Note: the PDK is modified. The flow below ran on ASAP7 with modified .lib files, in which the cells' delays, pin capacitances and power were randomly rescaled. The results are therefore not those of the original ASAP7. The other PDK files (.lef, .gds, wire RC) are unchanged.

===== src/rtl/tag_alloc_pkg.sv =====
// tag_alloc_pkg: state encoding and pool defaults shared by the controller and the free-tag FIFO
package tag_alloc_pkg;
  typedef enum logic [1:0] {CLR = 2'd0, FILL = 2'd1, RUN = 2'd2} state_t;
  localparam int DSIZE_DEF = 5;
  localparam int NUM_TAGS_DEF = 32;
endpackage


===== src/rtl/tag_alloc_ctrl_rr_arbiter.sv =====
// rr_arbiter: combinational round-robin pick of the first request at or after ptr
module rr_arbiter #(
  parameter int N = 4,
  parameter int PW = N > 1 ? $clog2(N) : 1
) (
  input  logic [N-1:0]  req,
  input  logic [PW-1:0] ptr,
  output logic [N-1:0]  gnt,
  output logic [PW-1:0] idx
);
  logic [PW-1:0] k;
  // scan from the farthest offset back to ptr so the nearest requester wins
  always_comb begin
    gnt = '0;
    idx = '0;
    k = '0;
    for (int i = N - 1; i >= 0; i--) begin
      k = PW'((int'(ptr) + i) % N);
      if (req[k]) begin
        gnt = '0;
        gnt[k] = 1'b1;
        idx = k;
      end
    end
  end
endmodule


===== src/rtl/tag_alloc_ctrl.sv =====
// tag_alloc_ctrl: fills the free-tag FIFO, arbitrates allocations, serialises releases; TAG_ALLOC_OCCUPANCY_EN adds free_cnt
module tag_alloc_ctrl
  import tag_alloc_pkg::*;
#(
  parameter int DSIZE = DSIZE_DEF,
  parameter int NUM_TAGS = NUM_TAGS_DEF,
  parameter int NUM_REQ = 4,
  parameter int NUM_REL = 2
) (
  input  logic                     clk,
  input  logic                     rst,
  input  logic                     flush,
  input  logic [NUM_REQ-1:0]       alloc_req,
  output logic [NUM_REQ-1:0]       alloc_gnt,
  output logic [DSIZE-1:0]         alloc_tag,
  input  logic [NUM_REL-1:0]       rel_valid,
  input  logic [NUM_REL*DSIZE-1:0] rel_tag,
  output logic [NUM_REL-1:0]       rel_ready,
  output logic                     busy,
  output logic [DSIZE-1:0]         fifo_wdata,
  output logic                     fifo_winc,
  output logic                     fifo_rinc,
  output logic                     fifo_rst_n,
  input  logic [DSIZE-1:0]         fifo_rdata,
  input  logic                     fifo_wfull,
  input  logic                     fifo_rempty
`ifdef TAG_ALLOC_OCCUPANCY_EN
  ,
  output logic [DSIZE:0]           free_cnt
`endif
);
  localparam int PW = NUM_REQ > 1 ? $clog2(NUM_REQ) : 1;
  localparam int RW = NUM_REL > 1 ? $clog2(NUM_REL) : 1;
  state_t state, state_nxt;
  logic [DSIZE-1:0] init_cnt;
  logic [PW-1:0] rr_ptr, arb_idx;
  logic [NUM_REQ-1:0] arb_gnt;
  logic [NUM_REL-1:0] slot_v;
  logic [DSIZE-1:0] slot_tag [NUM_REL];
  logic [RW-1:0] push_idx;
  logic rel_push;

  rr_arbiter #(.N(NUM_REQ), .PW(PW)) u_arb (
    .req(alloc_req),
    .ptr(rr_ptr),
    .gnt(arb_gnt),
    .idx(arb_idx)
  );

  // lowest-indexed full slot owns the FIFO write port
  always_comb begin
    push_idx = '0;
    for (int j = NUM_REL - 1; j >= 0; j--) if (slot_v[j]) push_idx = RW'(j);
  end

  // next state and all outputs; flush overrides every grant and push
  always_comb begin
    state_nxt = state;
    alloc_gnt = '0;
    alloc_tag = '0;
    fifo_rinc = 1'b0;
    fifo_winc = 1'b0;
    fifo_wdata = '0;
    fifo_rst_n = 1'b1;
    busy = 1'b1;
    rel_ready = '0;
    case (state)
      CLR: begin
        fifo_rst_n = 1'b0;
        state_nxt = FILL;
      end
      FILL: begin
        fifo_winc = !fifo_wfull;
        fifo_wdata = init_cnt;
        if (fifo_winc && init_cnt == DSIZE'(NUM_TAGS - 1)) state_nxt = RUN;
      end
      RUN: begin
        busy = 1'b0;
        rel_ready = ~slot_v;
        alloc_gnt = fifo_rempty ? '0 : arb_gnt;
        fifo_rinc = |alloc_gnt;
        alloc_tag = fifo_rinc ? fifo_rdata : '0;
        fifo_winc = |slot_v && !fifo_wfull;
        fifo_wdata = fifo_winc ? slot_tag[push_idx] : '0;
      end
      default: state_nxt = CLR;
    endcase
    if (flush) begin
      state_nxt = CLR;
      alloc_gnt = '0;
      alloc_tag = '0;
      fifo_rinc = 1'b0;
      fifo_winc = 1'b0;
      fifo_wdata = '0;
    end
  end

  assign rel_push = fifo_winc && state == RUN;

  // state register
  always_ff @(posedge clk or posedge rst) begin
    if (rst) state <= CLR;
    else state <= state_nxt;
  end

  // fill counter restarts from zero every time FILL is entered
  always_ff @(posedge clk or posedge rst) begin
    if (rst) init_cnt <= '0;
    else if (state != FILL) init_cnt <= '0;
    else if (fifo_winc) init_cnt <= init_cnt + 1'b1;
  end

  // pointer moves just past each granted requester; survives flush
  always_ff @(posedge clk or posedge rst) begin
    if (rst) rr_ptr <= '0;
    else if (fifo_rinc) rr_ptr <= (arb_idx == PW'(NUM_REQ - 1)) ? '0 : arb_idx + 1'b1;
  end

  // one-entry release slots: capture when empty, clear when pushed, drop on flush
  always_ff @(posedge clk or posedge rst) begin
    if (rst) begin
      slot_v <= '0;
      for (int j = 0; j < NUM_REL; j++) slot_tag[j] <= '0;
    end else begin
      for (int j = 0; j < NUM_REL; j++) begin
        if (flush) slot_v[j] <= 1'b0;
        else if (rel_valid[j] && rel_ready[j]) begin
          slot_v[j] <= 1'b1;
          slot_tag[j] <= rel_tag[j*DSIZE +: DSIZE];
        end else if (rel_push && push_idx == RW'(j)) slot_v[j] <= 1'b0;
      end
    end
  end

`ifdef TAG_ALLOC_OCCUPANCY_EN
  localparam int CW = DSIZE + 1;
  logic [DSIZE:0] cnt_q, cnt_nxt;
  assign cnt_nxt = cnt_q + CW'(fifo_winc) - CW'(fifo_rinc);
  assign free_cnt = flush ? '0 : cnt_q;

  // number of tags currently held in the FIFO
  always_ff @(posedge clk or posedge rst) begin
    if (rst) cnt_q <= '0;
    else if (flush || state == CLR) cnt_q <= '0;
    else cnt_q <= cnt_nxt;
  end

`ifndef SYNTHESIS
  // more free tags than exist means a tag was released twice
  always @(posedge clk) begin
    if (!rst && !flush && state != CLR && cnt_nxt > CW'(NUM_TAGS))
      $display("ERROR: tag_alloc_ctrl free_cnt overflow to %0d", cnt_nxt);
  end
`endif
`endif
endmodule

===== config.mk =====
export PLATFORM = asap7
export DESIGN_NAME = tag_alloc_ctrl
export DESIGN_NICKNAME = d
export VERILOG_FILES = /design/src/rtl/tag_alloc_pkg.sv /design/src/rtl/tag_alloc_ctrl_rr_arbiter.sv /design/src/rtl/tag_alloc_ctrl.sv
export SDC_FILE = /design/constraint.sdc
export NUM_CORES = 1
export LEC_CHECK = 0
export BC_NLDM_LIB_FILES = /design/modified/asap7sc7p5t_AO_RVT_FF_nldm_211120.lib /design/modified/asap7sc7p5t_INVBUF_RVT_FF_nldm_220122.lib /design/modified/asap7sc7p5t_OA_RVT_FF_nldm_211120.lib /design/modified/asap7sc7p5t_SIMPLE_RVT_FF_nldm_211120.lib /design/modified/asap7sc7p5t_SEQ_RVT_FF_nldm_220123.lib
export BUFFER_PORTS_ARGS = -buffer_cell BUFx2_ASAP7_75t_R
export CAP_MARGIN = 30
export CORE_ASPECT_RATIO = 0.75
export CORE_MARGIN = 1
export CORE_UTILIZATION = 56
export CORNER = BC
export DETAILED_ROUTE_END_ITERATION = 16
export PLACE_DENSITY = 0.95
export SLEW_MARGIN = 20
export SYNTH_ARGS = -nofsm -noshare
export SYNTH_HDL_FRONTEND = slang
export SYNTH_SLANG_ARGS = --single-unit

===== constraint.sdc =====
# times in ps, capacitances in fF
create_clock -name clk -period 462 [get_ports clk]
set_clock_uncertainty 20 [all_clocks]
set_input_delay 46.2 -clock clk [delete_from_list [all_inputs] [get_ports clk]]
set_output_delay 46.2 -clock clk [all_outputs]
set_load 1 [all_outputs]

===== asap7_excerpts/config.mk =====
# Some lines of asap7/config.mk
# A value set with ?= is a default, which the design's own settings replace.
export DONT_USE_CELLS          = *x1p*_ASAP7* *xp*_ASAP7*
export DONT_USE_CELLS          += SDF* ICG*
export MIN_ROUTING_LAYER       ?= M2
export MIN_CLK_ROUTING_LAYER   ?= M4
export MAX_ROUTING_LAYER       ?= M7

===== asap7_excerpts/tech.lef =====
# Some lines of asap7/lef/asap7_tech_1x_201209.lef
LAYER M1
  TYPE ROUTING ;
  DIRECTION VERTICAL ;
  PITCH 0.036 ;
  WIDTH 0.018 ;
END M1
LAYER M2
  TYPE ROUTING ;
  DIRECTION HORIZONTAL ;
  WIDTH 0.018 ;
  PITCH 0.045 0.036 ;
END M2
LAYER M3
  TYPE ROUTING ;
  DIRECTION VERTICAL ;
  PITCH 0.036 ;
  WIDTH 0.018 ;
END M3
LAYER M4
  TYPE ROUTING ;
  DIRECTION HORIZONTAL ;
  PITCH 0.048 ;
  WIDTH 0.024 ;
END M4
LAYER M5
  TYPE ROUTING ;
  DIRECTION VERTICAL ;
  PITCH 0.048 ;
  WIDTH 0.024 ;
END M5
LAYER M6
  TYPE ROUTING ;
  DIRECTION HORIZONTAL ;
  PITCH 0.064 ;
  WIDTH 0.032 ;
END M6
LAYER M7
  TYPE ROUTING ;
  DIRECTION VERTICAL ;
  PITCH 0.064 ;
  WIDTH 0.032 ;
  TYPE ROUTING ;
  DIRECTION VERTICAL ;
END M7
# Some lines of asap7/lef/asap7sc7p5t_28_R_1x_220121a.lef
SITE asap7sc7p5t
  CLASS CORE ;
  SIZE 0.054 BY 0.270 ;
END asap7sc7p5t

===== asap7_excerpts/setRC.tcl =====
# Some lines of asap7/setRC.tcl
# kohm/um and fF/um, for estimates until the routed wires are extracted.
set_layer_rc -layer M2 -resistance 4.62311E-02 -capacitance 1.84542E-01
set_layer_rc -layer M3 -resistance 3.63251E-02 -capacitance 1.53955E-01
set_layer_rc -layer M4 -resistance 2.03083E-02 -capacitance 1.89434E-01
set_layer_rc -layer M5 -resistance 1.93005E-02 -capacitance 1.71593E-01
set_layer_rc -layer M6 -resistance 1.18619E-02 -capacitance 1.76146E-01
set_layer_rc -layer M7 -resistance 1.25311E-02 -capacitance 1.47030E-01
set_wire_rc -signal -resistance 3.23151E-02 -capacitance 1.73323E-01
set_wire_rc -clock -resistance 5.13971E-02 -capacitance 1.44549E-01

===== asap7_excerpts/modified/cells.lib =====
/* modified .lib: these are not the original PDK's values */
/* Excerpt of the modified library that the flow read. It holds, for a selection of cell families,
   the type with the most total area after synthesis of the first run. Some cells of the worst setup
   path after layout of the first run are included. Some of that path's arcs have their delay table,
   with only the index points near the path's slews and loads. The other tables are samples, cut to
   their first index points. All files have the units and conditions of the first. Everything else
   is left out. */
/* /design/modified/asap7sc7p5t_AO_RVT_FF_nldm_211120.lib (modified) */
library (asap7sc7p5t_AO_RVT_FF_nldm_211120) {
  delay_model : table_lookup;
  capacitive_load_unit (1,ff);
  leakage_power_unit : "1pW";
  time_unit : "1ps";
  voltage_unit : "1V";
  nom_voltage : 0.77;
  lu_table_template (delay_template_7x7_x1) {
    variable_1 : input_net_transition;
    variable_2 : total_output_net_capacitance;
  }
  cell (AO21x1_ASAP7_75t_R) {
    area : 0.08748;
    leakage_power () {
      value : 47.5688;
    }
    pin (Y) {
      direction : output;
      function : "(A1 * A2) + (B)";
      timing () {
        related_pin : "A1";
        timing_sense : positive_unate;
        timing_type : combinational;
        cell_rise (delay_template_7x7_x1) {
          index_1 ("5, 10");
          index_2 ("0.72, 1.44");
          values ( \
            "19.6888, 23.321", \
            "21.0907, 24.7288" \
          );
        }
      }
    }
    pin (A1) {
      direction : input;
      capacitance : 0.682009;
      rise_capacitance : 0.682009;
      fall_capacitance : 0.672757;
    }
    pin (A2) {
      direction : input;
      capacitance : 0.69759;
      rise_capacitance : 0.69759;
      fall_capacitance : 0.697401;
    }
    pin (B) {
      direction : input;
      capacitance : 0.697909;
      rise_capacitance : 0.6895;
      fall_capacitance : 0.697909;
    }
  }
}
/* /design/modified/asap7sc7p5t_INVBUF_RVT_FF_nldm_220122.lib (modified) */
library (asap7sc7p5t_INVBUF_RVT_FF_nldm_211120) {
  lu_table_template (delay_template_7x7_x1) {
    variable_1 : input_net_transition;
    variable_2 : total_output_net_capacitance;
  }
  cell (BUFx2_ASAP7_75t_R) {
    area : 0.0729;
    leakage_power () {
      value : 50.4476;
    }
    pin (Y) {
      direction : output;
      function : "A";
      timing () {
        related_pin : "A";
        timing_sense : positive_unate;
        timing_type : combinational;
        cell_fall (delay_template_7x7_x1) {
          index_1 ("10, 20");
          index_2 ("1.44, 2.88");
          values ( \
            "14.7323, 16.9002", \
            "17.7954, 19.9718" \
          );
        }
      }
    }
    pin (A) {
      direction : input;
      capacitance : 0.577042;
      rise_capacitance : 0.577042;
      fall_capacitance : 0.576706;
    }
  }
  cell (INVx1_ASAP7_75t_R) {
    area : 0.04374;
    leakage_power () {
      value : 19.2436;
    }
    pin (Y) {
      direction : output;
      function : "!A";
      timing () {
        related_pin : "A";
        timing_sense : negative_unate;
        timing_type : combinational;
        cell_fall (delay_template_7x7_x1) {
          index_1 ("20, 40");
          index_2 ("5.76, 11.52");
          values ( \
            "22.9491, 37.1902", \
            "29.4299, 44.1795" \
          );
        }
      }
    }
    pin (A) {
      direction : input;
      capacitance : 0.629019;
      rise_capacitance : 0.628984;
      fall_capacitance : 0.629019;
    }
  }
}
/* /design/modified/asap7sc7p5t_OA_RVT_FF_nldm_211120.lib (modified) */
library (asap7sc7p5t_OA_RVT_FF_nldm_211120) {
  lu_table_template (delay_template_7x7_x1) {
    variable_1 : input_net_transition;
    variable_2 : total_output_net_capacitance;
  }
  power_lut_template (power_template_7x7_x1) {
    variable_1 : input_transition_time;
    variable_2 : total_output_net_capacitance;
  }
  cell (OA21x2_ASAP7_75t_R) {
    area : 0.10206;
    leakage_power () {
      value : 114.841;
    }
    pin (Y) {
      direction : output;
      function : "(A1 * B) + (A2 * B)";
      timing () {
        related_pin : "A1";
        timing_sense : positive_unate;
        timing_type : combinational;
        cell_rise (delay_template_7x7_x1) {
          index_1 ("5, 10");
          index_2 ("1.44, 2.88, 5.76");
          values ( \
            "25.2482, 29.3333, 36.3307", \
            "27.6074, 31.6934, 38.6854" \
          );
        }
      }
      internal_power () {
        related_pin : "B";
        when : "(!A1 * A2)";
        rise_power (power_template_7x7_x1) {
          index_1 ("5, 10");
          index_2 ("1.44, 2.88");
          values ( \
            "0.260898, 0.272972", \
            "0.253809, 0.265081" \
          );
        }
      }
    }
    pin (A1) {
      direction : input;
      capacitance : 0.513236;
      rise_capacitance : 0.5064;
      fall_capacitance : 0.513236;
    }
    pin (A2) {
      direction : input;
      capacitance : 0.538247;
      rise_capacitance : 0.538247;
      fall_capacitance : 0.538189;
    }
    pin (B) {
      direction : input;
      capacitance : 0.528146;
      rise_capacitance : 0.528146;
      fall_capacitance : 0.522279;
    }
  }
}
/* /design/modified/asap7sc7p5t_SIMPLE_RVT_FF_nldm_211120.lib (modified) */
library (asap7sc7p5t_SIMPLE_RVT_FF_nldm_250407) {
  lu_table_template (delay_template_7x7) {
    variable_1 : input_net_transition;
    variable_2 : total_output_net_capacitance;
  }
  power_lut_template (power_template_7x7) {
    variable_1 : input_transition_time;
    variable_2 : total_output_net_capacitance;
  }
  cell (AND2x2_ASAP7_75t_R) {
    area : 0.08748;
    pin (Y) {
      direction : output;
      function : "(A * B)";
      timing () {
        related_pin : "B";
        timing_sense : positive_unate;
        timing_type : combinational;
        cell_fall (delay_template_7x7) {
          index_1 ("10, 20, 40");
          index_2 ("1.44, 2.88, 5.76");
          values ( \
            "24.2915, 27.7912, 33.7565", \
            "29.2806, 32.7564, 38.7479", \
            "36.7842, 40.4798, 46.6226" \
          );
        }
      }
    }
    pin (A) {
      direction : input;
      capacitance : 0.605114;
      rise_capacitance : 0.605114;
      fall_capacitance : 0.593033;
    }
    pin (B) {
      direction : input;
      capacitance : 0.617402;
      rise_capacitance : 0.616469;
      fall_capacitance : 0.617402;
    }
  }
  cell (AND3x1_ASAP7_75t_R) {
    area : 0.08748;
    cell_leakage_power : 52.8755;
    leakage_power () {
      value : 52.8755;
    }
    pin (Y) {
      direction : output;
      function : "(A * B * C)";
    }
    pin (A) {
      direction : input;
      capacitance : 0.699055;
      rise_capacitance : 0.698092;
      fall_capacitance : 0.699055;
    }
    pin (B) {
      direction : input;
      capacitance : 0.655318;
      rise_capacitance : 0.655318;
      fall_capacitance : 0.643365;
    }
    pin (C) {
      direction : input;
      capacitance : 0.690596;
      rise_capacitance : 0.690596;
      fall_capacitance : 0.677821;
    }
  }
  cell (NAND2x1_ASAP7_75t_R) {
    area : 0.08748;
    cell_leakage_power : 62.7996;
    leakage_power () {
      value : 62.7996;
    }
    pin (Y) {
      direction : output;
      function : "(!A) + (!B)";
      internal_power () {
        related_pin : "B";
        rise_power (power_template_7x7) {
          index_1 ("5, 10");
          index_2 ("0.72, 1.44, 2.88");
          values ( \
            "0.349639, 0.382269, 0.412124", \
            "0.318892, 0.347201, 0.380129" \
          );
        }
      }
    }
    pin (A) {
      direction : input;
      capacitance : 1.02503;
      rise_capacitance : 1.02503;
      fall_capacitance : 0.993044;
    }
    pin (B) {
      direction : input;
      capacitance : 1.02652;
      rise_capacitance : 1.02499;
      fall_capacitance : 1.02652;
    }
  }
  cell (NAND2x2_ASAP7_75t_R) {
    area : 0.1458;
    pin (Y) {
      direction : output;
      function : "(!A) + (!B)";
      timing () {
        related_pin : "A";
        timing_sense : negative_unate;
        timing_type : combinational;
        cell_rise (delay_template_7x7) {
          index_1 ("40, 80");
          index_2 ("2.88, 5.76, 11.52");
          values ( \
            "20.6723, 26.3562, 35.528", \
            "28.1428, 35.6147, 47.6324" \
          );
        }
      }
    }
    pin (A) {
      direction : input;
      capacitance : 1.99414;
      rise_capacitance : 1.99414;
      fall_capacitance : 1.93438;
    }
    pin (B) {
      direction : input;
      capacitance : 2.11067;
      rise_capacitance : 2.10705;
      fall_capacitance : 2.11067;
    }
  }
  cell (NOR2x1_ASAP7_75t_R) {
    area : 0.08748;
    cell_leakage_power : 48.6253;
    leakage_power () {
      value : 48.6253;
    }
    pin (Y) {
      direction : output;
      function : "(!A * !B)";
      timing () {
        related_pin : "A";
        timing_sense : negative_unate;
        timing_type : combinational;
        cell_fall (delay_template_7x7) {
          index_1 ("40, 80, 160");
          index_2 ("0.72, 1.44");
          values ( \
            "25.7826, 31.3739", \
            "33.5951, 40.7783", \
            "44.3379, 53.6193" \
          );
        }
      }
    }
    pin (A) {
      direction : input;
      capacitance : 1.15481;
      rise_capacitance : 1.11592;
      fall_capacitance : 1.15481;
    }
    pin (B) {
      direction : input;
      capacitance : 1.17044;
      rise_capacitance : 1.17044;
      fall_capacitance : 1.16836;
    }
  }
  cell (OR3x1_ASAP7_75t_R) {
    area : 0.08748;
    cell_leakage_power : 66.9822;
    leakage_power () {
      value : 66.9822;
    }
    pin (Y) {
      direction : output;
      function : "(A) + (B) + (C)";
      timing () {
        related_pin : "C";
        timing_sense : positive_unate;
        timing_type : combinational;
        cell_rise (delay_template_7x7) {
          index_1 ("20, 40, 80, 160");
          index_2 ("2.88, 5.76");
          values ( \
            "35.8417, 49.0403", \
            "41.0715, 54.358", \
            "47.7838, 60.978", \
            "55.6564, 68.8007" \
          );
        }
      }
    }
    pin (A) {
      direction : input;
      capacitance : 0.804045;
      rise_capacitance : 0.804045;
      fall_capacitance : 0.802534;
    }
    pin (B) {
      direction : input;
      capacitance : 0.75422;
      rise_capacitance : 0.739796;
      fall_capacitance : 0.75422;
    }
    pin (C) {
      direction : input;
      capacitance : 0.79491;
      rise_capacitance : 0.77879;
      fall_capacitance : 0.79491;
    }
  }
  cell (TIEHIx1_ASAP7_75t_R) {
    area : 0.04374;
    cell_leakage_power : 0.475665;
    leakage_power () {
      value : 0.475665;
    }
    pin (H) {
      direction : output;
      function : "1";
    }
  }
  cell (XOR2x2_ASAP7_75t_R) {
    area : 0.16038;
    cell_leakage_power : 93.0548;
    leakage_power () {
      value : 93.0548;
    }
    pin (Y) {
      direction : output;
      function : "(A * !B) + (!A * B)";
      timing () {
        related_pin : "A";
        timing_sense : non_unate;
        timing_type : combinational;
        cell_rise (delay_template_7x7) {
          index_1 ("5, 10");
          index_2 ("1.44, 2.88, 5.76");
          values ( \
            "25.1139, 27.9245, 32.7092", \
            "26.7091, 29.5243, 34.3079" \
          );
        }
      }
    }
    pin (A) {
      direction : input;
      capacitance : 0.826536;
      rise_capacitance : 0.762537;
      fall_capacitance : 0.826536;
    }
    pin (B) {
      direction : input;
      capacitance : 0.897844;
      rise_capacitance : 0.897844;
      fall_capacitance : 0.892416;
    }
  }
}
/* /design/modified/asap7sc7p5t_SEQ_RVT_FF_nldm_220123.lib (modified) */
library (asap7sc7p5t_SEQ_RVT_FF_nldm_220123) {
  lu_table_template (delay_template_7x7) {
    variable_1 : input_net_transition;
    variable_2 : total_output_net_capacitance;
  }
  power_lut_template (passive_power_template_7x1) {
    variable_1 : input_transition_time;
  }
  cell (DFFASRHQNx1_ASAP7_75t_R) {
    area : 0.37908;
    leakage_power () {
      value : 154.444;
    }
    pin (QN) {
      direction : output;
      function : "IQN";
      timing () {
        related_pin : "CLK";
        timing_sense : non_unate;
        timing_type : rising_edge;
        cell_rise (delay_template_7x7) {
          index_1 ("20, 40");
          index_2 ("2.88, 5.76");
          values ( \
            "65.7034, 78.2861", \
            "70.8102, 83.392" \
          );
        }
      }
    }
    pin (CLK) {
      direction : input;
      capacitance : 0.503152;
      rise_capacitance : 0.503152;
      fall_capacitance : 0.502958;
      internal_power () {
        when : "(!D * !RESETN * !SETN * !QN)";
        rise_power (passive_power_template_7x1) {
          index_1 ("5, 10");
          values ( \
            "0.451575, 0.445041" \
          );
        }
      }
    }
    pin (D) {
      direction : input;
      capacitance : 0.623429;
      rise_capacitance : 0.623429;
      fall_capacitance : 0.620511;
    }
    pin (RESETN) {
      direction : input;
      capacitance : 0.802909;
      rise_capacitance : 0.802909;
      fall_capacitance : 0.800303;
    }
    pin (SETN) {
      direction : input;
      capacitance : 1.16446;
      rise_capacitance : 1.16211;
      fall_capacitance : 1.16446;
    }
    ff (IQN,IQNN) {
      clear : "!SETN";
      clocked_on : "CLK";
      next_state : "!D";
      preset : "!RESETN";
    }
  }
}

The following results are with the modified .lib, not the original.
=== After elaboration in Yosys (flattened, before gate mapping) ===
Cells that the tools add are included.

* Bits in registers: 21
* Input port bits: 26
* Output and inout port bits: 20
* Logic and storage cells: 110

* $add $sub $neg: 5
* $lt $le $gt $ge: 9
* Equality and inequality tests: 7
* Muxes and demuxes: 57
* Bitwise operators: 4
* Reduce and logical (&&, ||, !) cells: 21

{| class="wikitable"
|+ Operators with widths
! operator !! number
|-
| $mux 5 || 10
|-
| $mux 4 || 7
|-
| $mux 1 || 21
|-
| $mux 2 || 8
|-
| $lt 2x3->1 const B || 4
|-
| $logic_and 1x1->1 || 11
|-
| $pmux 5 s2 || 1
|-
| $bmux 1 s2 || 4
|-
| $demux 1 s2 || 4
|-
| $ge 2x1->1 const B || 4
|-
| $pmux 2 s3 || 1
|-
| $reduce_and 2->1 || 3
|-
| $reduce_bool 3->1 || 2
|-
| $add 5x1->5 const B || 1
|-
| $eq 5x5->1 const B || 1
|-
| $add 2x1->2 const B || 2
|-
| $add 2x2->2 const B || 2
|-
| $eq 2x2->1 const B || 2
|-
| $reduce_or 4->1 || 1
|-
| $ne 3x3->1 const B || 1
|-
| $eq 2x1->1 const B || 1
|-
| $ge 2x2->1 const B || 1
|-
| $logic_not 2->1 || 1
|-
| $ne 2x1->1 const B || 1
|-
| 8 further kinds || 9
|}

=== Depth between registers and ports, before layout ===
Gate-level depths: netlist of the first run.

* Depth after elaboration: 14
* Mapped depth: 6
* Depth with buffers taken out: 5

=== Hierarchy ===
From an unflattened synthesis of the first run, not the netlist that was laid out.

* Cells, all modules: 167
* Area total of the unflattened synthesis: 21.797 sq um

{| class="wikitable"
|+ Modules (own cells, without submodules)
! module !! times used !! cells each !! area each (sq um) !! seq. area each (sq um)
|-
| tag_alloc_ctrl || 1 || 133 || 18.356 || 7.961
|-
| rr_arbiter || 1 || 34 || 3.441 || 0.000
|}

=== Worst setup path before layout of the first run ===
No wires, ideal clock.

* Kind: reg-to-output
* Start point: register state[1]
* End point: output alloc_gnt[2]
* Arrival: 213.6 ps
* Required time: 395.8 ps
* Slack: 182.2 ps
* Cell stages (with the launch flop): 6
* Path buffers: 0
* Cells stage by stage: DFFASRHQNx1 > INVx1 > NAND2x2 > OR3x1 > NOR2x1 > AND2x2

* Word-level cells in the longest chain between the ends: 3

{| class="wikitable"
|+ RTL lines
! what !! RTL line !! RTL
|-
| from (decl) || tag_alloc_ctrl.sv:34 || <nowiki>state_t state, state_nxt;</nowiki>
|-
| from (signal assigned) || tag_alloc_ctrl.sv:103 || <nowiki>else state <= state_nxt;</nowiki>
|-
| $eq 2x2->1 || tag_alloc_ctrl.sv:67 || <nowiki>case (state)</nowiki>
|-
| $mux 4 || tag_alloc_ctrl.sv:67 ||
|-
| $mux 4 || tag_alloc_ctrl.sv:88 || <nowiki>if (flush) begin</nowiki>
|-
| to (decl) || tag_alloc_ctrl.sv:14 || <nowiki>output logic [NUM_REQ-1:0] alloc_gnt,</nowiki>
|}

Every way passes these cells.

=== Final worst setup path of the first run ===
* Start point: register state[1]
* End point: output alloc_gnt[3]

The elaborated chain is that of the path after synthesis.

=== Cells and area after synthesis of the first run, for the excerpt's cell types ===
{| class="wikitable"
|+ Cells by type
! cell !! number !! area (sq um)
|-
| DFFASRHQNx1 || 21 || 7.961
|-
| OA21x2 || 16 || 1.633
|-
| NAND2x1 || 18 || 1.575
|-
| AND3x1 || 13 || 1.137
|-
| AO21x1 || 10 || 0.875
|-
| AND2x2 || 8 || 0.700
|-
| OR3x1 || 7 || 0.612
|-
| INVx1 || 12 || 0.525
|-
| BUFx2 || 7 || 0.510
|-
| NOR2x1 || 5 || 0.437
|-
| XOR2x2 || 1 || 0.160
|-
| NAND2x2 || 1 || 0.146
|-
| TIEHIx1 || 1 || 0.044
|-
| other types (14) || 28 || 3.543
|-
| total || 148 || 19.858
|}

=== Worst setup path after layout of the first run, arc by arc ===
With extracted wires. A load is pins plus wire; the timer also models wire resistance, so a delay can differ from the table's value at that load.

* Kind: reg-to-output
* Clock arrival at the launching flip-flop: 34.3 ps

{| class="wikitable"
|+ Arcs
! cell !! pins !! edge in and out !! wire delay to the input (ps) !! input transition (ps) !! fanout !! load capacitance (fF) !! arc delay (ps)
|-
| DFFASRHQNx1 || CLK to QN || rise to rise || 0.0 || 25.8 || 3 || 2.90 || 67.2
|-
| INVx1 || A to Y || rise to fall || 0.3 || 36.0 || 7 || 7.40 || 31.8
|-
| NAND2x2 || A to Y || fall to rise || 0.9 || 47.6 || 8 || 7.24 || 30.3
|-
| OR3x1 || C to Y || rise to rise || 0.5 || 43.3 || 3 || 3.74 || 45.3
|-
| NOR2x1 || A to Y || rise to fall || 0.5 || 44.0 || 2 || 1.39 || 31.9
|-
| AND2x2 || B to Y || fall to fall || 0.1 || 34.7 || 1 || 0.71 || 32.9
|-
| BUFx2 || A to Y || fall to fall || 0.1 || 10.4 || 1 || 1.35 || 14.7
|}

* Arrival: 291.0 ps
* Required time: 395.8 ps
* Slack: 104.8 ps

The following results are with the modified .lib, not the original.
==> impl_results.md, run 1 <==
* RSZ-0062 raised after global routing: no
* CTS max path bufs at 2
* N_diodes at 0
* Cell-internal power at 0.000103 W
* Core area at 33.1 um2
* DRC viols at 0
* CP Capture Type: primary output
* CTS tree: done
* Power per cell area at 5670 mW/mm2
* DRT M2 WL at 135 um
* Hold/Removal Path Class: input pin to flop
* Iteration-0 DRC Markers at 32
* Largest cells by area after synthesis: DFFASRHQNx1 (40%), OA21x2 (8.2%), NAND2x1 (7.9%)
* Synthesized area per cell at 0.134 um2
* Peak VDD IR at 1470 uV
* Final Hold Viols at 0
* Antenna viol nets, final at 0
* Post-DP HPWL at 352 um
* Routed Wire Length at 430 um
* Area growth from synthesis to layout at 25.2%
* Worst-skew pair later-pin latency at 35 ps
* H-tree levels at 1
* # fillers at 161
* Buffers on Ports at 45
* Setup_tns at 0 ps
* Status: complete, no violations
* Nets at 236
* 1st-pass router iterations at 2
* Crit start category: flop
* Tmin final at 357 ps
* Cell area after synthesis at 19.9 um2
* Final setup viols at 0
* Combinational power share at 18.2%
* LEAKAGE at 10.6 nW
* Slew Viols, Final at 0
* GRT Residual Overflow at 0
* Avg WL per Cell at 1.76 um
* WL M4 at 41 um
* Die area at 63.5 um2
* DR vias at 1635
* Fin cells at 245
* M3 WL post-DR at 226 um
* Hold Path End: slot_tag[7]$_DFFE_PP0P_
* First-pass GRT wire length at 692 um
* Synth warnings at 1
* RR Endpoint: slot_tag[1]$_DFFE_PP0P_
* Switching power at 0.0000383 W
* Req. time, crit path at 396 ps
* Hold_sp: rel_tag[2]
* Number of global-route vias before repair at 1586
* Inst Count DP at 241
* Layout cell share with drive strength beyond 1 at 39.7%
* Die Y at 7.16 um
* Main flop type after synthesis: DFFASRHQNx1
* Largest net degree at the start of global routing at 22
* Cell with the most instances after synthesis: DFFASRHQNx1
* Worst Path Max Fanout at 8
* Post-route clock period utilization at 77.3%
* Worst r2r src: state[1]$_DFFE_PP0P_
* Slew margin rel. at 55.9%
* Die Width at 8.88 um
* Register clock-pin slew on the reported worst setup and hold paths at 27 ps
* Critical path class: flop to primary output
* Slew @ Worst Pin at 141 ps
* Clk network pwr share at 27.5%
* Placer Congestion at 0.510
* Initial Utilization at 60.1%
* Synth Register Bits at 21
* Yosys cell types at 27
* Flop pwr share at 54.3%
* Yosys top cell by area: DFFASRHQNx1
* Boundary Pins at 46
* Worst Reg2Reg Path Length in Cells at 5
* Total track usage at 8.70%
* Synth async-reset ratio at 100%
* Root buf cell: BUFx2
* Critical path arrival at 291 ps
* Via density at 6.67
* Synth cell count leaders: DFFASRHQNx1 (21), NAND2x1 (18), OA21x2 (16)
* Area share of the largest cell type after synthesis at 40.1%
* Clock Sinks at 21
* Cell count of the worst hold path at 2
* CTS buffer count at 3
* Number of buffers added for setup after CTS at 0
* CTS Hold Bufs at 0
* Max Cap Viol at 0
* Register-to-register setup slack at 160 ps
* Post-CTS resize count at 0
* Mapped Cells at 148
* Register area share after synthesis at 40.1%
* # rows at 18
* Fmax at 2.80 GHz
* Net Sw Frac at 27.2%
[power by group through the flow]
stage,sequential [W],combinational [W],clock [W]
2_1_floorplan,0.0000773,0.0000206,0
3_3_place_gp,0.0000786,0.0000249,0
3_5_place_dp,0.0000788,0.0000253,0
4_1_cts,0.0000765,0.0000254,0.0000383
5_1_grt,0.0000768,0.0000267,0.0000402
6_report,0.0000766,0.0000257,0.0000388
[cell type report]
cell class                      count  area, um2  area share [%]
Timing Repair Buffer               45       3.28            13.2
Tap cell                           36       1.05            4.22
Inverter                           12      0.525            2.11
Multi-Input combinational cell    106       10.7            42.9
Clock buffer                        4      0.452            1.82
Sequential cell                    21       7.96            32.0
Tie cell                           21      0.919            3.70
[cells by family after synthesis]
| logic type | Yosys count | synth area share [%] |
|---|---|---|
| xor+xnor | 1 | 0.808 |
| buf+inv | 20 | 5.95 |
| simple gates | 63 | 29.3 |
| compound gates | 42 | 23.6 |
| other cells | 1 | 0.220 |
| flops | 21 | 40.1 |
[worst max path at each step]
| stage | startpoint | end | slack, ps | depth (start not counted) |
|---|---|---|---|---|
| finish | state[1]$_DFFE_PP0P_ | alloc_gnt[3] | 105 | 6 |
| global route | state[1]$_DFFE_PP0P_ | alloc_gnt[3] | 94 | 6 |
| CTS | state[1]$_DFFE_PP0P_ | alloc_gnt[3] | 106 | 6 |
| detailed placement | state[1]$_DFFE_PP0P_ | alloc_gnt[3] | 152 | 6 |
| global placement | state[1]$_DFFE_PP0P_ | alloc_gnt[3] | 158 | 6 |
| floorplan | state[1]$_DFFE_PP0P_ | alloc_gnt[2] | 182 | 5 |
[through the flow]
step / cell area (um2) / hold slack, ps / setup slack (ps) / power [W] / utilization [%]
detailed placement: 24.4 / 45.6 / 152 / 0.000104 / 73.8
global route: 24.9 / 5.60 / 93.7 / 0.000144 / 75.2
global placement: 24.4 / 45.5 / 158 / 0.000104 / 73.8
floorplan: 20.7 / 35.4 / 182 / 0.0000979 / -
finish: 24.9 / 5.82 / 105 / 0.000141 / 75.2
CTS: 24.9 / 7.32 / 106 / 0.000140 / 75.2
[routing by layer]
layer,global-route usage (%),up-vias,part of all wire [%]
M1,-,612,-
M2,17.3,846,31
M3,18.8,139,53
M4,3.08,38,9.5
M5,3.37,0,6.0
M6,0,0,0
M7,0,-,0
[worst max-delay path: stages (launching register included)]
cell and delay, ps:
DFFASRHQNx1 67, INVx1 32, NAND2x2 30, OR3x1 45, NOR2x1 32, AND2x2 33
BUFx2 15
[state kept, by name (all words and copies together), names as in the netlist]
| signal | count |
|---|---|
| state | 2 |
| rr_ptr | 2 |
| slot_tag | 10 |
| slot_v | 2 |
| init_cnt | 5 |
[cells in the final DEF (no fill, tap or decap), drive strengths merged]
cell / n
BUF: 49
DFFASRHQN: 21
TIEHI: 21
NAND2: 19
OA21: 16
AND3: 14
INV: 12
AO21: 10
AND2: 8
OR3: 8
OAI22: 7
NOR2: 5
OR2: 4
AO221: 3
OR4: 3
OA211: 2
OAI21: 2
NOR3: 1
AND4: 1
AOI22: 1
XOR2: 1
AOI21: 1
Note: power is estimated with default switching activity, not from simulation.
==> run 2, diff against run 1 <==
--- a/config.mk
+++ b/config.mk
@@ -10,10 +10,10 @@
 export CAP_MARGIN = 30
 export CORE_ASPECT_RATIO = 0.75
 export CORE_MARGIN = 1
-export CORE_UTILIZATION = 56
+export CORE_UTILIZATION = 52
 export CORNER = BC
 export DETAILED_ROUTE_END_ITERATION = 16
-export PLACE_DENSITY = 0.95
+export PLACE_DENSITY = 0.93
 export SLEW_MARGIN = 20
 export SYNTH_ARGS = -nofsm -noshare
 export SYNTH_HDL_FRONTEND = slang
==> constraint.sdc (replaced) <==
# times in ps, capacitances in fF
create_clock -name clk -period 370 [get_ports clk]
set_clock_uncertainty 20 [all_clocks]
set_input_delay 37 -clock clk [delete_from_list [all_inputs] [get_ports clk]]
set_output_delay 37 -clock clk [all_outputs]
set_load 1 [all_outputs]
The following results are with the modified .lib, not the original.
==> run 2 against run 1 <==
  * Sequential cell count unchanged
  * Final area increased by 2.9%
  * Die area is 5.7% higher
  * Sequential share of layout area is 0.89 points lower
  * Critical path depth is the same
  * Worst hold slack worse by 2.2 ps
  * Total power grew 17%
  * Setup slack lost 75 ps
  * Global-route usage fell by 1.5 points
  * Sequential power is 25% higher
  * Via count rose by 0.92%
  * Critical path type unchanged
  * Highest routed layer unchanged
==> impl_results.md, run 2 (synthesized netlist as in run 1, its figures left out) <==
* Max FFs per register at 10 (unchanged)
* Fmax at 2.94 GHz
* GR peak layer: M2
* Worst-skew pair later-pin latency at 34 ps (about the same)
* 1st-pass router iterations at 2 (unchanged)
* Critical path cell sequence: INVx1, NAND2x2, OR3x1, NOR2x1, AND2x2, BUFx2
* Post-route design area at 25.6 um2 (+2.9%)
* M3 GRT Util at 14.1% (-4.6 points)
* CP max-delay cell: DFFASRHQNx1
* N_diodes at 0 (unchanged)
* Iteration-0 DRC Markers at 39 (+22%)
* Register clock-pin slew on the reported worst setup and hold paths at 26 ps (about the same)
* Die Y at 7.35 um (+2.7%)
* Routed Wire Length at 400 um (-7.0%)
* CP bufs+invs at 2 (unchanged)
* Slew margin rel. at 56.2% (+0.31 points)
* Setup_tns at 0 ps (unchanged)
* Final setup viols at 0 (unchanged)
* Post-route clock period utilization at 91.9%
* M2 Usage GRT at 15.5% (-1.8 points)
* Critical path arrival at 283 ps (-8 ps)
* # rows at 19 (+1)
* Grt M4 use at 3.16% (+0.073 points)
* Tmin final at 340 ps
* Power per cell area at 6460 mW/mm2 (+14%)
* Total track usage at 7.21% (-1.5 points)
* Largest net degree at the start of global routing at 22 (unchanged)
* Die area at 67.2 um2 (+5.7%)
* Peak VDD IR at 2090 uV (+42%)
* CP Capture Type: primary output
* Commonest non-fill, non-tap cell in the layout: BUFx2
* Buffers on Ports at 45 (unchanged)
* Core area at 36.3 um2 (+9.7%)
* First-pass GRT wire length at 640 um (-7.5%)
* Nets at 247 (+4.7%)
* CTS buffer count at 3 (unchanged)
* CP max stage delay at 66 ps (about the same)
* Antenna viol nets, final at 0 (unchanged)
* Critical path class: flop to primary output
* Most flop-heavy register: slot_tag
* Commonest non-fill, non-tap cells in the layout: BUFx2 (59), DFFASRHQNx1 (21), TIEHIx1 (21), NAND2x1 (18), OA21x2 (16)
* Hold/Removal Path Class: input pin to asynchronous set/reset pin
* RSZ-0062 raised after global routing: no
* Slew @ Worst Pin at 140 ps (-0.997 ps)
* LEAKAGE at 10.8 nW (+2.2%)
* Number of global-route vias before repair at 1520 (-4.2%)
* Crit start category: flop
* Worst Reg2Reg Path Length in Cells at 5 (unchanged)
* Max Cap Viol at 0 (unchanged)
* Worst r2r src: state[1]$_DFFE_PP0P_
* Placer Congestion at 0.524 (+2.7%)
* Final Hold Viols at 0 (unchanged)
* Status: complete, no violations
* Top Family by Delay on Critical Path: simple AND/OR/NAND/NOR gates
* CTS max path bufs at 2 (unchanged)
* H-tree levels at 1 (unchanged)
* Worst Path Max Fanout at 8 (unchanged)
* Req. time, crit path at 313 ps (-83 ps)
* GRT Residual Overflow at 0 (unchanged)
* Area post-placement at 24.6 um2 (+0.60%)
* Area growth from synthesis to layout at 28.8%
* Top flop regs: slot_tag (10), init_cnt (5)
* Post-DP HPWL at 315 um (-10%)
* CP startpoint: state[1]$_DFFE_PP0P_
* Die Width at 9.14 um (+2.9%)
* Initial Utilization at 54.7% (-5.3 points)
* CTS tree: done
* DR vias at 1650 (+0.92%)
* Layout cell share with drive strength beyond 1 at 42.7% (+3.0 points)
* Number of buffers added for setup after CTS at 0 (unchanged)
* Clock Sinks at 21 (unchanged)
* Avg WL per Cell at 1.55 um (-12%)
* WP depth at 6 (unchanged)
* Via density at 6.40 (-4.2%)
* DRC viols at 0 (unchanged)
* Root buf cell: BUFx2
* Slew Viols, Final at 0 (unchanged)
* # fillers at 191 (+19%)
* Boundary Pins at 46 (unchanged)
==> run 2: cell count changes in the layout (fill, tap and decap cells not counted) <==
cell | before | now
BUFx12 | 1 | 0
BUFx3 | 0 | 1
BUFx2 | 48 | 59
==> run 2: area by class of cell <==
type	instances	area [um2]	share of cell area (%)
clock buffers	4	0.292	1.14
inverters	12	0.525	2.05
multi-input cells	106	10.7	41.7
flip-flops and latches	21	7.96	31.1
well taps	38	1.11	4.33
tie cells	21	0.919	3.59
repair buffers	56	4.10	16.0
==> run 2: final timing paths <==
path / to / slack (ps)
worst max-delay path: alloc_gnt[3] / 30
worst min-delay path: state[0]$_DFFE_PP0P_ / 4
worst max register to register: slot_tag[4]$_DFFE_PP0P_ / 73
worst min register to register: slot_tag[0]$_DFFE_PP0P_ / 47
max in group asynchronous: init_cnt[3]$_DFFE_PP0P_ / 301
min in group clk: state[1]$_DFFE_PP0P_ / 7
==> run 2: through the flow <==
step / utilization (%) / hold slack, ps / setup slack, ps / std cells / power, W
after detailed placement: 67.7 / 39.8 / 73.3 / 244 / 0.000130
after global placement: 67.7 / 39.6 / 79.1 / 244 / 0.000129
final: 70.5 / 3.58 / 30.1 / 258 / 0.000165
after global routing: 70.5 / 6.91 / 22.3 / 258 / 0.000169
after CTS: 69.9 / 0.103 / 30.7 / 255 / 0.000164
after floorplan: - / 26.2 / 92.2 / 168 / 0.000122
==> run 2: routing by layer <==
metal | wire length [um] | part of all wire (%)
M7 | 0 | 0
M6 | 0 | 0
M5 | 31 | 7.8
M4 | 36 | 9.0
M3 | 188 | 47
M2 | 143 | 36
==> run 2: what timing repair did <==
| action | in CTS | in global routing |
|---|---|---|
| hold endpoints to repair | 7 | 3 |
| resized for setup | 0 | 0 |
| endpoints found under the setup margin | 0 | 0 |
| hold buffers | 7 | 3 |
==> run 2: where the power goes <==
part	internal (W)	switching [W]	total, W
clock network	0.0000106	0.0000255	0.0000361
registers	0.0000910	0.00000448	0.0000955
logic	0.0000171	0.0000163	0.0000335
==> run 3, diff against run 2 <==
--- a/config.mk
+++ b/config.mk
@@ -8,12 +8,14 @@
 export BC_NLDM_LIB_FILES = /design/modified/asap7sc7p5t_AO_RVT_FF_nldm_211120.lib /design/modified/asap7sc7p5t_INVBUF_RVT_FF_nldm_220122.lib /design/modified/asap7sc7p5t_OA_RVT_FF_nldm_211120.lib /design/modified/asap7sc7p5t_SIMPLE_RVT_FF_nldm_211120.lib /design/modified/asap7sc7p5t_SEQ_RVT_FF_nldm_220123.lib
 export BUFFER_PORTS_ARGS = -buffer_cell BUFx2_ASAP7_75t_R
 export CAP_MARGIN = 30
+export CELL_PAD_IN_SITES_DETAIL_PLACEMENT = 1
+export CELL_PAD_IN_SITES_GLOBAL_PLACEMENT = 1
 export CORE_ASPECT_RATIO = 0.75
 export CORE_MARGIN = 1
-export CORE_UTILIZATION = 52
+export CORE_UTILIZATION = 40
 export CORNER = BC
 export DETAILED_ROUTE_END_ITERATION = 16
-export PLACE_DENSITY = 0.93
+export PLACE_DENSITY = 0.92
 export SLEW_MARGIN = 20
 export SYNTH_ARGS = -nofsm -noshare
 export SYNTH_HDL_FRONTEND = slang
==> constraint.sdc (replaced) <==
# times in ps, capacitances in fF
create_clock -name clk -period 370 [get_ports clk]
set_clock_uncertainty 20 [all_clocks]
set_input_delay 37 -clock clk [delete_from_list [all_inputs] [get_ports clk]]
set_output_delay 37 -clock clk [all_outputs]
set_load 10 [all_outputs]
The following results are with the modified .lib, not the original.
==> run 3 against run 2 <==
  * Clock power rose by 52%
  * First-iteration DRC count is 13% higher
  * Setup slack lost 14 ps
  * Count of clock-buffer cells in the layout did not move
  * Sequential power about the same
  * Fmax fell by 4.1%
  * Register-to-register slack got worse by 2 ps
  * Global-route usage is 0.22 points lower
  * Critical path depth stayed put
  * Sequential cell count unchanged
  * Non-clock buffer count unchanged
  * Critical path type unchanged
  * Critical endpoint unchanged
==> impl_results.md, run 3 (synthesized netlist as in run 1, its figures left out) <==
* Worst Path Max Fanout at 8 (unchanged)
* Register clock-pin slew on the reported worst setup and hold paths at 29 ps (+3 ps)
* Placer Congestion at 0.511 (-2.5%)
* H-tree levels at 1 (unchanged)
* Die Y at 8.10 um (+10%)
* Max FFs per register at 10 (unchanged)
* CTS Hold Bufs at 10 (+3)
* Most flop-heavy register: slot_tag
* CTS tree: done
* Register-to-register setup slack at 71 ps (-2 ps)
* Die area at 82.1 um2 (+22%)
* Tmin final at 354 ps (+14.5 ps)
* Clock Sinks at 21 (unchanged)
* Req. time, crit path at 313 ps (about the same)
* Largest net degree at the start of global routing at 22 (unchanged)
* GRT Residual Overflow at 0 (unchanged)
* Commonest non-fill, non-tap cell in the layout: BUFx2
* Antenna viol nets, final at 0 (unchanged)
* Final setup viols at 0 (unchanged)
* Core area at 48.1 um2 (+33%)
* CP max stage delay at 66 ps (about the same)
* RSZ-0062 raised after global routing: no
* Critical path class: flop to primary output
* 1st-pass router iterations at 3 (+1)
* Post-CTS resize count at 0 (unchanged)
* Status: complete, no violations
* Setup_tns at 0 ps (unchanged)
* Number of buffers added for setup after CTS at 0 (unchanged)
* Buffers on Ports at 45 (unchanged)
* Fmax at 2.82 GHz (-4.1%)
* Slew @ Worst Pin at 142 ps (+1.52 ps)
* Iteration-0 DRC Markers at 44 (+13%)
* Hold/Removal Path Class: input pin to asynchronous set/reset pin
* Max Cap Viol at 0 (unchanged)
* Layout cell share with drive strength beyond 1 at 42.7% (unchanged)
* Fin cells at 264 (+2.3%)
* Power per cell area at 7150 mW/mm2 (+11%)
* Nets at 247 (unchanged)
* Die Width at 10.1 um (+11%)
* Top flop regs: slot_tag (10), init_cnt (5)
* Critical path cell sequence: INVx1, NAND2x2, OR3x1, NOR2x1, AND2x2, BUFx2
* Slew margin rel. at 55.8% (-0.47 points)
* Worst-skew pair later-pin latency at 35 ps (about the same)
* Post-layout util at 54.0% (-16 points)
* Commonest non-fill, non-tap cells in the layout: BUFx2 (58), DFFASRHQNx1 (21), TIEHIx1 (21), NAND2x1 (18), OA21x2 (16)
* Crit start category: flop
* Area growth from synthesis to layout at 30.9%
* Slew Viols, Final at 0 (unchanged)
* Root buf cell: BUFx2
* Post-DP HPWL at 348 um (+10%)
* Boundary Pins at 46 (unchanged)
* Inst Count DP at 250 (+2.5%)
* LEAKAGE at 11.0 nW (+1.5%)
* CP max-delay cell: DFFASRHQNx1
* Number of global-route vias before repair at 1616 (+6.3%)
* Critical path arrival at 297 ps (+14 ps)
* Peak VDD IR at 1960 uV (-6.5%)
* Final Hold Viols at 0 (unchanged)
* N_diodes at 0 (unchanged)
* Routed Wire Length at 446 um (+12%)
* Avg WL per Cell at 1.69 um (+9.0%)
* Total track usage at 6.99% (-0.22 points)
* Post-route clock period utilization at 95.8% (+3.9 points)
* First-pass GRT wire length at 741 um (+16%)
* # rows at 22 (+3)
* DR vias at 1624 (-1.6%)
* DRC viols at 0 (unchanged)
* CP Capture Type: primary output
* Via density at 6.15 (-3.8%)
* CTS buffer count at 3 (unchanged)
* Initial Utilization at 41.3% (-13 points)
* CTS max path bufs at 2 (unchanged)
-- run 3: final cells by class --
class / count / area [um2]
tie cells: 21 / 0.919
fillers: 362 / 22.1
clock buffers: 4 / 0.539
repair buffers: 56 / 4.10
flip-flops and latches: 21 / 7.96
inverters: 12 / 0.525
well taps: 44 / 1.28
multi-input cells: 106 / 10.7
-- run 3: final timing paths --
path	from	endpoint	cells after the start
worst min-delay path	rst	slot_tag[8]$_DFFE_PP0P_	2
worst max register to register	state[1]$_DFFE_PP0P_	slot_tag[0]$_DFFE_PP0P_	5
max in group asynchronous	rst	init_cnt[0]$_DFFE_PP0P_	2
worst min register to register	state[1]$_DFFE_PP0P_	state[0]$_DFFE_PP0P_	1
min in group clk	flush	slot_v[1]$_DFFE_PP0P_	2
worst max-delay path	state[1]$_DFFE_PP0P_	alloc_gnt[3]	6
-- run 3: critical path: cells and delay by family, from the launching register on --
kind                   cells  cell delay (ps)
AND/OR/NAND/NOR            4              133
buffers and inverters      2               60
flip-flops                 1               66
-- run 3: per-stage QoR --
step | total power, W | setup slack (ps) | hold WS, ps | instance area [um2]
2_1_floorplan | 0.000124 | 54.5 | 26.2 | 20.7
3_3_place_gp | 0.000131 | 64.5 | 39.6 | 24.7
3_5_place_dp | 0.000132 | 59.4 | 40.0 | 24.7
4_1_cts | 0.000186 | 15.0 | 2.51 | 26.0
5_1_grt | 0.000191 | 4.49 | 4.69 | 26.0
6_report | 0.000186 | 15.6 | 0.350 | 26.0
-- run 3: report_power, final --
part           switching (W)  total [W]  leakage [nW]  internal [W]
combinational      0.0000183  0.0000355          8.77     0.0000171
clock              0.0000290  0.0000548         0.265     0.0000258
sequential        0.00000459  0.0000957          1.98     0.0000911
total              0.0000519   0.000186          11.0      0.000134
-- run 3: metal layers --
metal / wire, um / vias up / track usage [%]
M7: 0 / - / 0
M6: 0 / 0 / 0
M4: 43 / 35 / 2.68
M2: 169 / 844 / 16.2
M1: - / 634 / -
M3: 206 / 111 / 13.0
M5: 26 / 0 / 2.54
